`src/rtl/mips_multicycle_control.sv`:
```
// Main control FSM for the multi-cycle MIPS datapath: steps each instruction through
// fetch/decode/execute/memory/writeback and drives mux selects, write enables and ALU control.
module mips_multicycle_control #(
    parameter int STATE_W = 4
) (
    input  logic               clk,
    input  logic               reset,
    input  logic [5:0]         opcode,
    input  logic [5:0]         funct,
    input  logic               zero,
    input  logic               mem_ready,
    output logic               pc_en,
    output logic [1:0]         pc_src,
    output logic               iord,
    output logic               mem_write,
    output logic               ir_write,
    output logic               reg_dst,
    output logic               mem_to_reg,
    output logic               reg_write,
    output logic               alu_src_a,
    output logic [1:0]         alu_src_b,
    output logic [2:0]         alu_control,
    output logic               retire,
    output logic               illegal,
    output logic [STATE_W-1:0] state
);

    typedef enum logic [3:0] {
        FETCH   = 4'd0,
        DECODE  = 4'd1,
        MEMADR  = 4'd2,
        MEMRD   = 4'd3,
        MEMWB   = 4'd4,
        MEMWR   = 4'd5,
        EXECUTE = 4'd6,
        ALUWB   = 4'd7,
        BRANCH  = 4'd8,
        ADDIEX  = 4'd9,
        ADDIWB  = 4'd10,
        JUMP    = 4'd11
    } state_t;

    localparam logic [5:0] OP_RTYPE = 6'b000000;
    localparam logic [5:0] OP_LW    = 6'b100011;
    localparam logic [5:0] OP_SW    = 6'b101011;
    localparam logic [5:0] OP_BEQ   = 6'b000100;
    localparam logic [5:0] OP_ADDI  = 6'b001000;
    localparam logic [5:0] OP_J     = 6'b000010;

    localparam logic [2:0] ALU_ADD = 3'b010;
    localparam logic [2:0] ALU_SUB = 3'b110;
    localparam logic [2:0] ALU_AND = 3'b000;
    localparam logic [2:0] ALU_OR  = 3'b001;
    localparam logic [2:0] ALU_SLT = 3'b111;

    state_t     st;
    state_t     nxt;
    logic       is_sw;
    logic       funct_ok;
    logic [2:0] funct_alu;

    always_comb begin
        funct_ok  = 1'b1;
        funct_alu = ALU_ADD;
        case (funct)
            6'b100000: funct_alu = ALU_ADD;
            6'b100010: funct_alu = ALU_SUB;
            6'b100100: funct_alu = ALU_AND;
            6'b100101: funct_alu = ALU_OR;
            6'b101010: funct_alu = ALU_SLT;
            default:   funct_ok  = 1'b0;
        endcase
    end

    // Memory handshake: a request (iord/mem_write/ir_write) is held every cycle until
    // the cycle in which mem_ready is high; that cycle completes the access.
    always_comb begin
        nxt = FETCH;
        case (st)
            FETCH:   nxt = mem_ready ? DECODE : FETCH;
            DECODE: begin
                if (opcode == OP_LW || opcode == OP_SW)   nxt = MEMADR;
                else if (opcode == OP_RTYPE && funct_ok)  nxt = EXECUTE;
                else if (opcode == OP_BEQ)                nxt = BRANCH;
                else if (opcode == OP_ADDI)               nxt = ADDIEX;
                else if (opcode == OP_J)                  nxt = JUMP;
                else                                      nxt = FETCH;
            end
            MEMADR:  nxt = is_sw ? MEMWR : MEMRD;
            MEMRD:   nxt = mem_ready ? MEMWB : MEMRD;
            MEMWR:   nxt = mem_ready ? FETCH : MEMWR;
            EXECUTE: nxt = ALUWB;
            ADDIEX:  nxt = ADDIWB;
            default: nxt = FETCH;
        endcase
    end

    // The lw/sw choice is captured in DECODE so opcode is ignored once decode is past.
    always_ff @(posedge clk or posedge reset) begin
        if (reset) begin
            st    <= FETCH;
            is_sw <= 1'b0;
        end else begin
            st <= nxt;
            if (st == DECODE) is_sw <= (opcode == OP_SW);
        end
    end

    always_comb begin
        pc_en       = 1'b0;
        pc_src      = 2'b00;
        iord        = 1'b0;
        mem_write   = 1'b0;
        ir_write    = 1'b0;
        reg_dst     = 1'b0;
        mem_to_reg  = 1'b0;
        reg_write   = 1'b0;
        alu_src_a   = 1'b0;
        alu_src_b   = 2'b00;
        alu_control = ALU_ADD;
        retire      = 1'b0;
        illegal     = 1'b0;
        case (st)
            FETCH: begin
                alu_src_b = 2'b01;
                ir_write  = mem_ready;
                pc_en     = mem_ready;
            end
            DECODE: begin
                alu_src_b = 2'b11;
                illegal   = (nxt == FETCH);
            end
            MEMADR: begin
                alu_src_a = 1'b1;
                alu_src_b = 2'b10;
            end
            MEMRD: iord = 1'b1;
            MEMWB: begin
                mem_to_reg = 1'b1;
                reg_write  = 1'b1;
                retire     = 1'b1;
            end
            MEMWR: begin
                iord      = 1'b1;
                mem_write = 1'b1;
                retire    = mem_ready;
            end
            EXECUTE: begin
                alu_src_a   = 1'b1;
                alu_control = funct_alu;
            end
            ALUWB: begin
                reg_dst   = 1'b1;
                reg_write = 1'b1;
                retire    = 1'b1;
            end
            BRANCH: begin
                alu_src_a   = 1'b1;
                alu_control = ALU_SUB;
                pc_src      = 2'b01;
                pc_en       = zero;
                retire      = 1'b1;
            end
            ADDIEX: begin
                alu_src_a = 1'b1;
                alu_src_b = 2'b10;
            end
            ADDIWB: begin
                reg_write = 1'b1;
                retire    = 1'b1;
            end
            JUMP: begin
                pc_src = 2'b10;
                pc_en  = 1'b1;
                retire = 1'b1;
            end
            default: ;
        endcase
        // Reset silences everything at once, including the mem_ready-gated FETCH enables.
        if (reset) begin
            pc_en       = 1'b0;
            pc_src      = 2'b00;
            iord        = 1'b0;
            mem_write   = 1'b0;
            ir_write    = 1'b0;
            reg_dst     = 1'b0;
            mem_to_reg  = 1'b0;
            reg_write   = 1'b0;
            alu_src_a   = 1'b0;
            alu_src_b   = 2'b00;
            alu_control = ALU_ADD;
            retire      = 1'b0;
            illegal     = 1'b0;
        end
    end

    assign state = STATE_W'(st);

endmodule

```
`config.mk`:
```
export PLATFORM = asap7
export DESIGN_NAME = mips_multicycle_control
export DESIGN_NICKNAME = d
export VERILOG_FILES = /design/src/rtl/mips_multicycle_control.sv
export SDC_FILE = /design/constraint.sdc
export NUM_CORES = 1
export LEC_CHECK = 0
export ABC_AREA = 1
export BUFFER_PORTS_ARGS = -buffer_cell BUFx2_ASAP7_75t_R
export CAP_MARGIN = 10
export CORE_MARGIN = 1
export CORE_UTILIZATION = 51
export CORNER = BC
export CTS_CLUSTER_DIAMETER = 8
export CTS_CLUSTER_SIZE = 10
export DETAILED_ROUTE_END_ITERATION = 8
export PLACE_DENSITY = 0.82
export SETUP_SLACK_MARGIN = 30.0
export SYNTH_ARGS = -nofsm -noshare
export SYNTH_HDL_FRONTEND = slang
export SYNTH_SLANG_ARGS = --single-unit
```
`constraint.sdc`:
```
# times in ps, capacitances in fF
create_clock -name clk -period 390 [get_ports clk]
set_input_delay 78 -clock clk [delete_from_list [all_inputs] [get_ports clk]]
set_output_delay 78 -clock clk [all_outputs]
set_load 0.5 [all_outputs]
```
==> run metrics, run 1 <==
run status completed; highest-count cells in the layout ignoring fill and taps 40 x BUFx2, 22 x NAND2x1, 18 x INVx1, 18 x NOR2x1, 6 x NOR2x2; startpoint class of the critical path flip-flop; kind of cell adding the most delay to the critical path simple AND/OR/NAND/NOR gates; Tmin final between 200 and 300 ps; number of failing setup endpoints in the final timing report 0; Iter 0 DRT Violations 23; Avg Cell Area, Syn about 0.11 sq um; vias per std cell approximately 5.6; PortBufs 36; HP Class flip-flop to flip-flop; number of nets in the layout about 180; Cell Chain, Critical Path NOR2x1, NAND2x1, AOI21x1, NOR2x1, NAND3x1, NOR2x2, NAND2x2, NOR2x2, BUFx2; Initial DRT Pass Iterations 2; vias post-DR 1125; overall die height about 7.1 microns; number of flip-flops and latches in the synthesized netlist 5; Levels on crit path 9; max_slew headroom between 70% and 80%; commonest non-fill, non-tap cell in the layout BUFx2; Clock Skew between 0.9 and 1 ps; worst stage delay on the critical path just over 70 ps; r2r startpoint state[1]; number of distinct library cells after synthesis 29; Chip Width 7.09 microns; Final Instance Count excl. Fillers 201; cts bufs inserted 3; max-cap check violation count 0; highest-delay cell along the critical path DFFASRHQNx1; Core Box Area about 24 sq um; synthesized instance count roughly 130; detail-routed net length per standard cell roughly 1.3 microns; vias in the first global route 1168; capturing point of the worst reg2reg path state[2]; required time at the endpoint of the critical path roughly 310 ps; logic depth of the worst register-to-register path 6; timing-limited maximum frequency around 3300 MHz; number of diodes added for antenna fixing 0; clock tree from TritonCTS done; transition time of the tightest slew-check pin 75.3 ps; static leakage about 10 nW; total half-perimeter wirelength after legalization and detailed placement about 230 microns; Placement Cell Area 16.7 sq um; pin count of the biggest net entering global routing 14; Tcrit/Tclk final between 70% and 80%; Final GP Congestion roughly 0.46; number of H-tree levels 1; final hold violation count 0; count of instances resized after the clock tree is built 0; setup repair after global routing missed its margin false; Final Max Slew Viols 0; clock transition time at the flip-flop clock pins of the worst setup and hold paths slightly above 9 ps; Clk Latency, worst-skew pair ~26 ps; share of synthesized area occupied by flip-flops and latches around 14%; number of hold buffers added after CTS 0; CP Data Arrival Time ~220 ps; largest fanout on the critical path 8; number of ports placed on the die boundary 37; Rows 18; cell taking the most area after synthesis NAND2x1; DRT antenna net count 0; synth top area cells NAND2x1 15%, DFFASRHQNx1 14%, NOR2x1 12%, NOR2x2 6.6%, INVx1 5.9%; effective utilization at floorplan 54.2%; number of warnings reported in the yosys synthesis log 1; IR drop worst, VDD between 4 and 5 mV; Residual DRC 0; setup repair bufs after CTS 0; number of placed instances with taps included about 200; reg2reg setup slack roughly 220 ps; start point of the critical path state[1]; areal power density over the cells around 9400 nW/um^2; overall global routing resource usage 6.66%; crit path buf inv count 1; Setup crit end illegal; CTS root buf BUFx2; area growth from synthesis to layout 28.0%; portion of synthesized cell area occupied by the leading cell type ~15%; total number of clock tree sinks 5; Total Negative Setup Slacks 0 ps; post-synthesis cell area 13.2 sq um; Die Outline Area a little over 50 sq um; type of the worst setup path flip-flop to primary output; WL final roughly 250 microns; layout cell share with drive strength beyond 1 39.4%; final design instance area without fill roughly 17 sq um; first-pass GRT wire length about 450 microns; Crit. End Element primary output; Bufs on Longest Clock Path 2; total grt overflow 0
==> how the worst min path moves through the flow <==
stage	start	endpoint	slack, ps	cells after the start
detailed placement	is_sw	is_sw	52	2
global route	is_sw	is_sw	54	2
finish	is_sw	is_sw	53	2
global placement	is_sw	is_sw	52	2
floorplan	is_sw	is_sw	50	2
CTS	is_sw	is_sw	52	2
==> cells by family after synthesis <==
logic type,share of synthesized area (%)
buffers and inverters,12.2
other,0.330
AND/OR/NAND/NOR,54.8
AO/OA/AOI/OAI,18.3
flip-flops,14.3
==> flip-flops by register name, indices dropped and copies added, names as in the netlist <==
name	cells
state	4
is_sw	1
==> per-stage QoR <==
step           util (%)  power (mW)  hold slack, ps  worst slack (ps)
6_report           69.4       0.159            52.8              90.5
5_1_grt            69.4       0.166            54.2              82.3
4_1_cts            69.4       0.160            52.4              90.5
3_5_place_dp       68.2       0.139            52.1               103
3_3_place_gp       68.2       0.137            52.2               107
2_1_floorplan         -       0.117            49.9               134
==> tightest hold or removal path, delay by kind of cell (launching register included) <==
family / cells / cell delay (ps)
compound gates: 1 / 15
flops: 1 / 43
buf+inv: 1 / 7
==> cell type report <==
cell class / count / area, sq um
repair buffers: 36 / 2.62
well taps: 36 / 1.05
multi-input cells: 92 / 9.68
flip-flops and latches: 5 / 1.90
inverters: 23 / 1.18
clock buffers: 4 / 0.292
fillers: 143 / 7.46
tie cells: 5 / 0.219
==> cell usage after synthesis <==
library cell,number
AOI21x1,5
BUFx6f,2
AO221x1,1
AO32x1,1
INVx2,1
OA21x2,4
AND2x4,1
DFFASRHQNx1,5
AOI211x1,2
AND3x1,5
INVx6,1
AO21x1,4
NAND2x2,4
OR4x1,1
OR5x1,2
AND3x2,1
BUFx2,2
INVx1,18
OR3x1,1
AND4x1,2
TIEHIx1,1
NOR3x1,1
NAND2x1,22
OAI21x1,4
NAND3x1,3
AND2x2,4
NOR2x1,18
INVx3,3
NOR2x2,6
==> power breakdown <==
| group | internal (mW) | switching [mW] | total, mW | leakage, nW |
|---|---|---|---|---|
| Combinational | 0.0431 | 0.0604 | 0.103 | 9.33 |
| Clock | 0.0134 | 0.00822 | 0.0217 | 0.174 |
| Sequential | 0.0202 | 0.0140 | 0.0342 | 0.525 |
==> routing by layer <==
layer	wire length [microns]	global-route usage (%)	vias to the layer above
M1	-	-	471
M2	91	12.3	579
M3	130	14.6	54
M4	15	1.84	21
M5	17	3.50	0
M6	0	0	0
M7	0	0	-
Power figures use the tool's default switching activity.
==> run 2: changes to the inputs <==
--- a/config.mk
+++ b/config.mk
@@ -9,12 +9,12 @@
 export BUFFER_PORTS_ARGS = -buffer_cell BUFx2_ASAP7_75t_R
 export CAP_MARGIN = 10
 export CORE_MARGIN = 1
-export CORE_UTILIZATION = 51
+export CORE_UTILIZATION = 46
 export CORNER = BC
 export CTS_CLUSTER_DIAMETER = 8
 export CTS_CLUSTER_SIZE = 10
 export DETAILED_ROUTE_END_ITERATION = 8
-export PLACE_DENSITY = 0.82
+export PLACE_DENSITY = 0.78
 export SETUP_SLACK_MARGIN = 30.0
 export SYNTH_ARGS = -nofsm -noshare
 export SYNTH_HDL_FRONTEND = slang
==> constraint.sdc (replaced) <==
# times in ps, capacitances in fF
create_clock -name clk -period 270 [get_ports clk]
set_input_delay 54 -clock clk [delete_from_list [all_inputs] [get_ports clk]]
set_output_delay 54 -clock clk [all_outputs]
set_load 0.5 [all_outputs]
==> run metrics, run 2 (same netlist as run 1, synthesis figures left out) <==
Bufs on Longest Clock Path 2 (unchanged); timing-limited maximum frequency approximately 4000 MHz; clock tree from TritonCTS done; vias per std cell 5.52 (-1.3%); M2 layer wirelength in the final routing 98 microns (+7.7%); Iter 0 DRT Violations 26 (+13%); commonest non-fill, non-tap cell in the layout BUFx2; Initial DRT Pass Iterations 3 (+1); total number of clock tree sinks 5 (unchanged); Core Box Area 27.1 sq um (+11%); Clock Skew 1.19 ps (+0.219 ps); Chip Width 7.36 microns (+3.8%); PortBufs 36 (unchanged); number of failing setup endpoints in the final timing report 0 (unchanged); pin count of the biggest net entering global routing 14 (unchanged); overall die height 7.36 microns (+3.8%); Residual DRC 0 (unchanged); effective utilization at floorplan 48.8% (-5.5 points); Tmin final 255 ps; Cell Chain, Critical Path BUFx6f, AND2x4, NAND2x2, OAI21x1, NOR2x1, NAND3x1, NOR2x2, NAND2x2, NOR2x2, BUFx3; worst stage delay on the critical path 41 ps (-30 ps); final design instance area without fill 19.6 sq um (+16%); vias in the first global route 1206 (+3.3%); amount of wire on M3 after detailed routing 161 microns (+24%); Clk Latency, worst-skew pair 26 ps (about the same); Crit. End Element primary output; DRT antenna net count 0 (unchanged); areal power density over the cells 14700 nW/um^2 (+57%); required time at the endpoint of the critical path 216 ps (-96 ps); HP Class primary input to async pin; Final Max Slew Viols 0 (unchanged); setup repair after global routing missed its margin true; overall global routing resource usage 6.76% (+0.10 points); cts bufs inserted 3 (unchanged); highest-delay cell along the critical path DFFASRHQNx1; final hold violation count 0 (unchanged); CP Data Arrival Time 201 ps (-21 ps); transition time of the tightest slew-check pin 37.7 ps (-37.6 ps); number of H-tree levels 1 (unchanged); static leakage 13.9 nW (+38%); number of diodes added for antenna fixing 0 (unchanged); Filler cells 128 (-10%); IR drop worst, VDD 10.9 mV (+150%); flip-flop count of the largest register after layout 4 (unchanged); layout cell share with drive strength beyond 1 50.0% (+11 points); Final GP Congestion 0.469 (+2.4%); highest-count cells in the layout ignoring fill and taps 36 x BUFx2, 17 x INVx1, 17 x NOR2x1; run status completed; Rows 19 (+1); Total Power 0.288 mW (+81%); largest fanout on the critical path 5 (-3); vias post-DR 1226 (+9.0%); total grt overflow 0 (unchanged); Total Negative Setup Slacks 0 ps (unchanged); startpoint class of the critical path flip-flop; number of ports placed on the die boundary 37 (unchanged); area growth from synthesis to layout 48.0%; Die Outline Area 54.2 sq um (+7.8%); clock transition time at the flip-flop clock pins of the worst setup and hold paths 9 ps (about the same); number of nets in the layout 201 (+10%); CTS root buf BUFx2; max-cap check violation count 0 (unchanged); detail-routed net length per standard cell 1.36 microns (+7.3%); routed length on M4 30 microns (+100%); first-pass GRT wire length 473 microns (+6.3%); WL final 301 microns (+19%); worst hold slack after final layout 45.0 ps (-7.74 ps); type of the worst setup path flip-flop to primary output; max_slew headroom 88.2% (+12 points); Tcrit/Tclk final 94.4%; crit path buf inv count 2 (+1); total half-perimeter wirelength after legalization and detailed placement 236 microns (+0.73%); Placement Cell Area 16.8 sq um (+0.88%); kind of cell adding the most delay to the critical path simple AND/OR/NAND/NOR gates
run 2: cell types whose count changed in the layout (fill, tap and decap cells not counted), moves of 4 or more:
cell | before | now
BUFx3 | 0 | 15
NAND2x1 | 22 | 16
NAND2x2 | 4 | 10
BUFx6f | 0 | 7
BUFx2 | 40 | 36
run 2: routing by layer:
metal	up-vias	global-route usage, %	part of all wire, %
M6	0	0	0
M3	61	16.2	53
M1	509	-	-
M7	-	0	0
M2	641	11.6	33
M5	0	1.40	3.7
M4	15	3.06	10
run 2: path summary, 6_finish.rpt:
kind	from	endpoint	slack [ps]	cells after the start
setup / recovery	state[2]	illegal	15	10
hold / removal	reset	state[0]	45	2
setup reg to reg	state[2]	state[1]	108	7
hold reg to reg	is_sw	is_sw	56	2
max in group asynchronous	reset	is_sw	210	2
min in group clk	is_sw	is_sw	56	2
run 2: layout make-up:
type                            instances  area [sq um]  area share (%)
Sequential cell                         5          1.90            9.67
Timing Repair Buffer                   55          4.78            24.4
Inverter                               23          1.21            6.18
Clock buffer                            4         0.292            1.49
Tap cell                               38          1.11            5.65
Tie cell                                5         0.219            1.12
Multi-Input combinational cell         92          10.1            51.5
run 2: timing repair:
item,CTS,global route
resized for setup,4,12
pin swaps,9,12
endpoints found under the setup margin,9,6
gates cloned,0,0
hold buffers,0,0
setup buffers,10,8
run 2: power breakdown:
group	internal (mW)	switching, mW	leakage [nW]
sequential	0.0290	0.00320	0.525
clock	0.0194	0.0115	0.174
combinational	0.103	0.122	13.2
total	0.151	0.137	13.9
run 2: worst reg2reg max path, delay by kind of cell (launching register included):
family | cells | stage delay, ps
compound gates | 1 | 15
buf+inv | 3 | 40
flops | 1 | 41
simple gates | 3 | 50
run 2: metrics by stage:
stage	cells	utilization (%)	setup slack (ps)
after floorplan	129	-	49.1
after global placement	200	61.9	25.4
after detailed placement	200	61.9	24.6
after CTS	214	67.9	14.7
after global routing	222	72.2	9.96
final	222	72.2	15.2
==> run 3: changes to the inputs <==
--- a/config.mk
+++ b/config.mk
@@ -9,12 +9,12 @@
 export BUFFER_PORTS_ARGS = -buffer_cell BUFx2_ASAP7_75t_R
 export CAP_MARGIN = 10
 export CORE_MARGIN = 1
-export CORE_UTILIZATION = 46
+export CORE_UTILIZATION = 51
 export CORNER = BC
 export CTS_CLUSTER_DIAMETER = 8
 export CTS_CLUSTER_SIZE = 10
 export DETAILED_ROUTE_END_ITERATION = 8
-export PLACE_DENSITY = 0.78
+export PLACE_DENSITY = 0.82
 export SETUP_SLACK_MARGIN = 30.0
 export SYNTH_ARGS = -nofsm -noshare
 export SYNTH_HDL_FRONTEND = slang
==> constraint.sdc (replaced) <==
# times in ps, capacitances in fF
create_clock -name clk -period 260 [get_ports clk]
set_input_delay 52 -clock clk [delete_from_list [all_inputs] [get_ports clk]]
set_output_delay 52 -clock clk [all_outputs]
set_load 0.5 [all_outputs]
==> run metrics, run 3 (same netlist as run 1, synthesis figures left out) <==
Placement Cell Area 16.7 sq um (-0.35%); Tmin final around 250 ps; areal power density over the cells 15800 nW/um^2 (+7.2%); worst stage delay on the critical path 45 ps (+4 ps); largest fanout on the critical path 5 (unchanged); number of nets in the layout 198 (-1.5%); effective utilization at floorplan 54.2% (+5.5 points); number of hold buffers added after CTS 0 (unchanged); reg2reg setup slack 84 ps (-24 ps); cts bufs inserted 3 (unchanged); transition time of the tightest slew-check pin 38.7 ps (+0.947 ps); area of the multi-input gates 10.1 sq um (unchanged); area growth from synthesis to layout 44.7%; vias post-DR 1235 (+0.73%); clock transition time at the flip-flop clock pins of the worst setup and hold paths 9 ps (about the same); number of diodes added for antenna fixing 0 (unchanged); Clock Skew 1.45 ps (+0.256 ps); pin count of the biggest net entering global routing 14 (unchanged); Total Power 0.302 mW (+4.8%); HP Class primary input to async pin; overall global routing resource usage 7.29% (+0.52 points); number of ports placed on the die boundary 37 (unchanged); required time at the endpoint of the critical path 208 ps (-8 ps); CP Data Arrival Time 203 ps (+2 ps); crit path buf inv count 3 (+1); flip-flop count of the largest register after layout 4 (unchanged); logic depth of the worst register-to-register path 10 (+3); Core Box Area 24.4 sq um (-10%); final design instance area without fill 19.2 sq um (-2.2%); number of placed instances with taps included 198 (-1.0%); r2r startpoint state[0]; setup repair after global routing missed its margin true; Final GP Congestion 0.458 (-2.3%); Final Instance Count excl. Fillers 217 (-2.3%); Clk Latency, worst-skew pair 27 ps (about the same); PortBufs 36 (unchanged); Initial DRT Pass Iterations 2 (-1); vias in the first global route 1217 (+0.91%); Final Max Slew Viols 0 (unchanged); IR drop worst, VDD 9.08 mV (-16%); DRT antenna net count 0 (unchanged); commonest non-fill, non-tap cell in the layout BUFx2; total half-perimeter wirelength after legalization and detailed placement 231 microns (-1.9%); Die Outline Area 50.3 sq um (-7.2%); Rows 18 (-1); vias per std cell 5.69 (+3.1%); first-pass GRT wire length 480 microns (+1.5%); Crit. End Element primary output; final critical-path setup slack 5.02 ps (-10.2 ps); worst slack at placement 20.4 ps (-4.21 ps); Tcrit/Tclk final 98.1%; share of the core filled with cells in the final layout 78.5% (+6.3 points); total grt overflow 0 (unchanged); total number of clock tree sinks 5 (unchanged); Chip Width 7.09 microns (-3.7%); Filler cells 129 (+0.78%); Cell Chain, Critical Path BUFx6f, INVx6, NAND2x2, NOR2x2, OAI21x1, NAND3x1, NOR2x2, NAND2x2, NOR2x2, BUFx3; type of the worst setup path flip-flop to primary output; CP dominant cell by count NOR2x2; Total Negative Setup Slacks 0 ps (unchanged); max_slew headroom 87.9% (-0.30 points); startpoint class of the critical path flip-flop; highest-delay cell along the critical path DFFASRHQNx1; CTS root buf BUFx2; detail-routed net length per standard cell 1.36 microns (+0.26%); static leakage 13.0 nW (-6.4%); final hold violation count 0 (unchanged); run status completed; Residual DRC 0 (unchanged); Iter 0 DRT Violations 4 (-85%); number of H-tree levels 1 (unchanged); number of failing setup endpoints in the final timing report 0 (unchanged); timing-limited maximum frequency 3920 MHz; Bufs on Longest Clock Path 2 (unchanged); kind of cell adding the most delay to the critical path simple AND/OR/NAND/NOR gates; layout cell share with drive strength beyond 1 49.2% (-0.83 points); clock tree from TritonCTS done; overall die height 7.09 microns (-3.7%); highest-count cells in the layout ignoring fill and taps 34 x BUFx2, 18 x NAND2x1, 17 x NOR2x1, 17 x BUFx3, 16 x INVx1; max-cap check violation count 0 (unchanged); area of all sequential standard cells 1.90 sq um (unchanged); capturing point of the worst reg2reg path state[2]; worst hold slack after final layout 42.5 ps (-2.57 ps); WL final 295 microns (-2.0%)
==> run 3: cell types whose count changed in the layout (fill, tap and decap cells not counted) <==
cell | before | now
AND3x1 | 5 | 4
AND3x4 | 0 | 1
BUFx2 | 36 | 34
BUFx3 | 15 | 17
BUFx4f | 1 | 0
BUFx6f | 7 | 5
INVx1 | 17 | 16
INVx2 | 2 | 3
INVx3 | 2 | 3
INVx4 | 1 | 0
NAND2x1 | 16 | 18
NAND2x2 | 10 | 8
==> run 3: worst max path at each step <==
| stage | end | cells after the start | from |
|---|---|---|---|
| 2_1_floorplan | illegal | 8 | state[0] |
| 3_5_place_dp | illegal | 9 | state[0] |
| 6_report | illegal | 10 | state[0] |
| 5_1_grt | illegal | 10 | state[0] |
| 4_1_cts | illegal | 10 | state[0] |
| 3_3_place_gp | illegal | 10 | state[0] |
==> run 3: layer usage <==
| metal | vias to the layer above | track usage (%) | routed length [microns] |
|---|---|---|---|
| M5 | 0 | 3.16 | 16 |
| M6 | 0 | 0 | 0 |
| M2 | 637 | 13.3 | 101 |
| M4 | 21 | 2.42 | 23 |
| M3 | 74 | 16.3 | 154 |
| M7 | - | 0 | 0 |
| M1 | 503 | - | - |
==> run 3: cell type report <==
type / instances / share of cell area (%)
Multi-Input combinational cell: 92 / 52.7
Sequential cell: 5 / 9.89
Inverter: 23 / 6.32
Tie cell: 5 / 1.14
Timing Repair Buffer: 52 / 23.0
Tap cell: 36 / 5.48
Clock buffer: 4 / 1.52
==> run 3: timing repair <==
action / 4_1_cts / 5_1_grt
gates resized for setup: 8 / 9
pin swaps: 5 / 5
cloned: 0 / 0
setup buffers: 9 / 6
endpoints found under the setup margin: 9 / 9
==> run 3: power by group <==
part	internal [mW]	switching (mW)	leakage (nW)	total, mW
Combinational	0.108	0.128	12.3	0.235
Sequential	0.0302	0.00425	0.525	0.0344
Clock	0.0201	0.0123	0.174	0.0324
Total	0.158	0.144	13.0	0.302
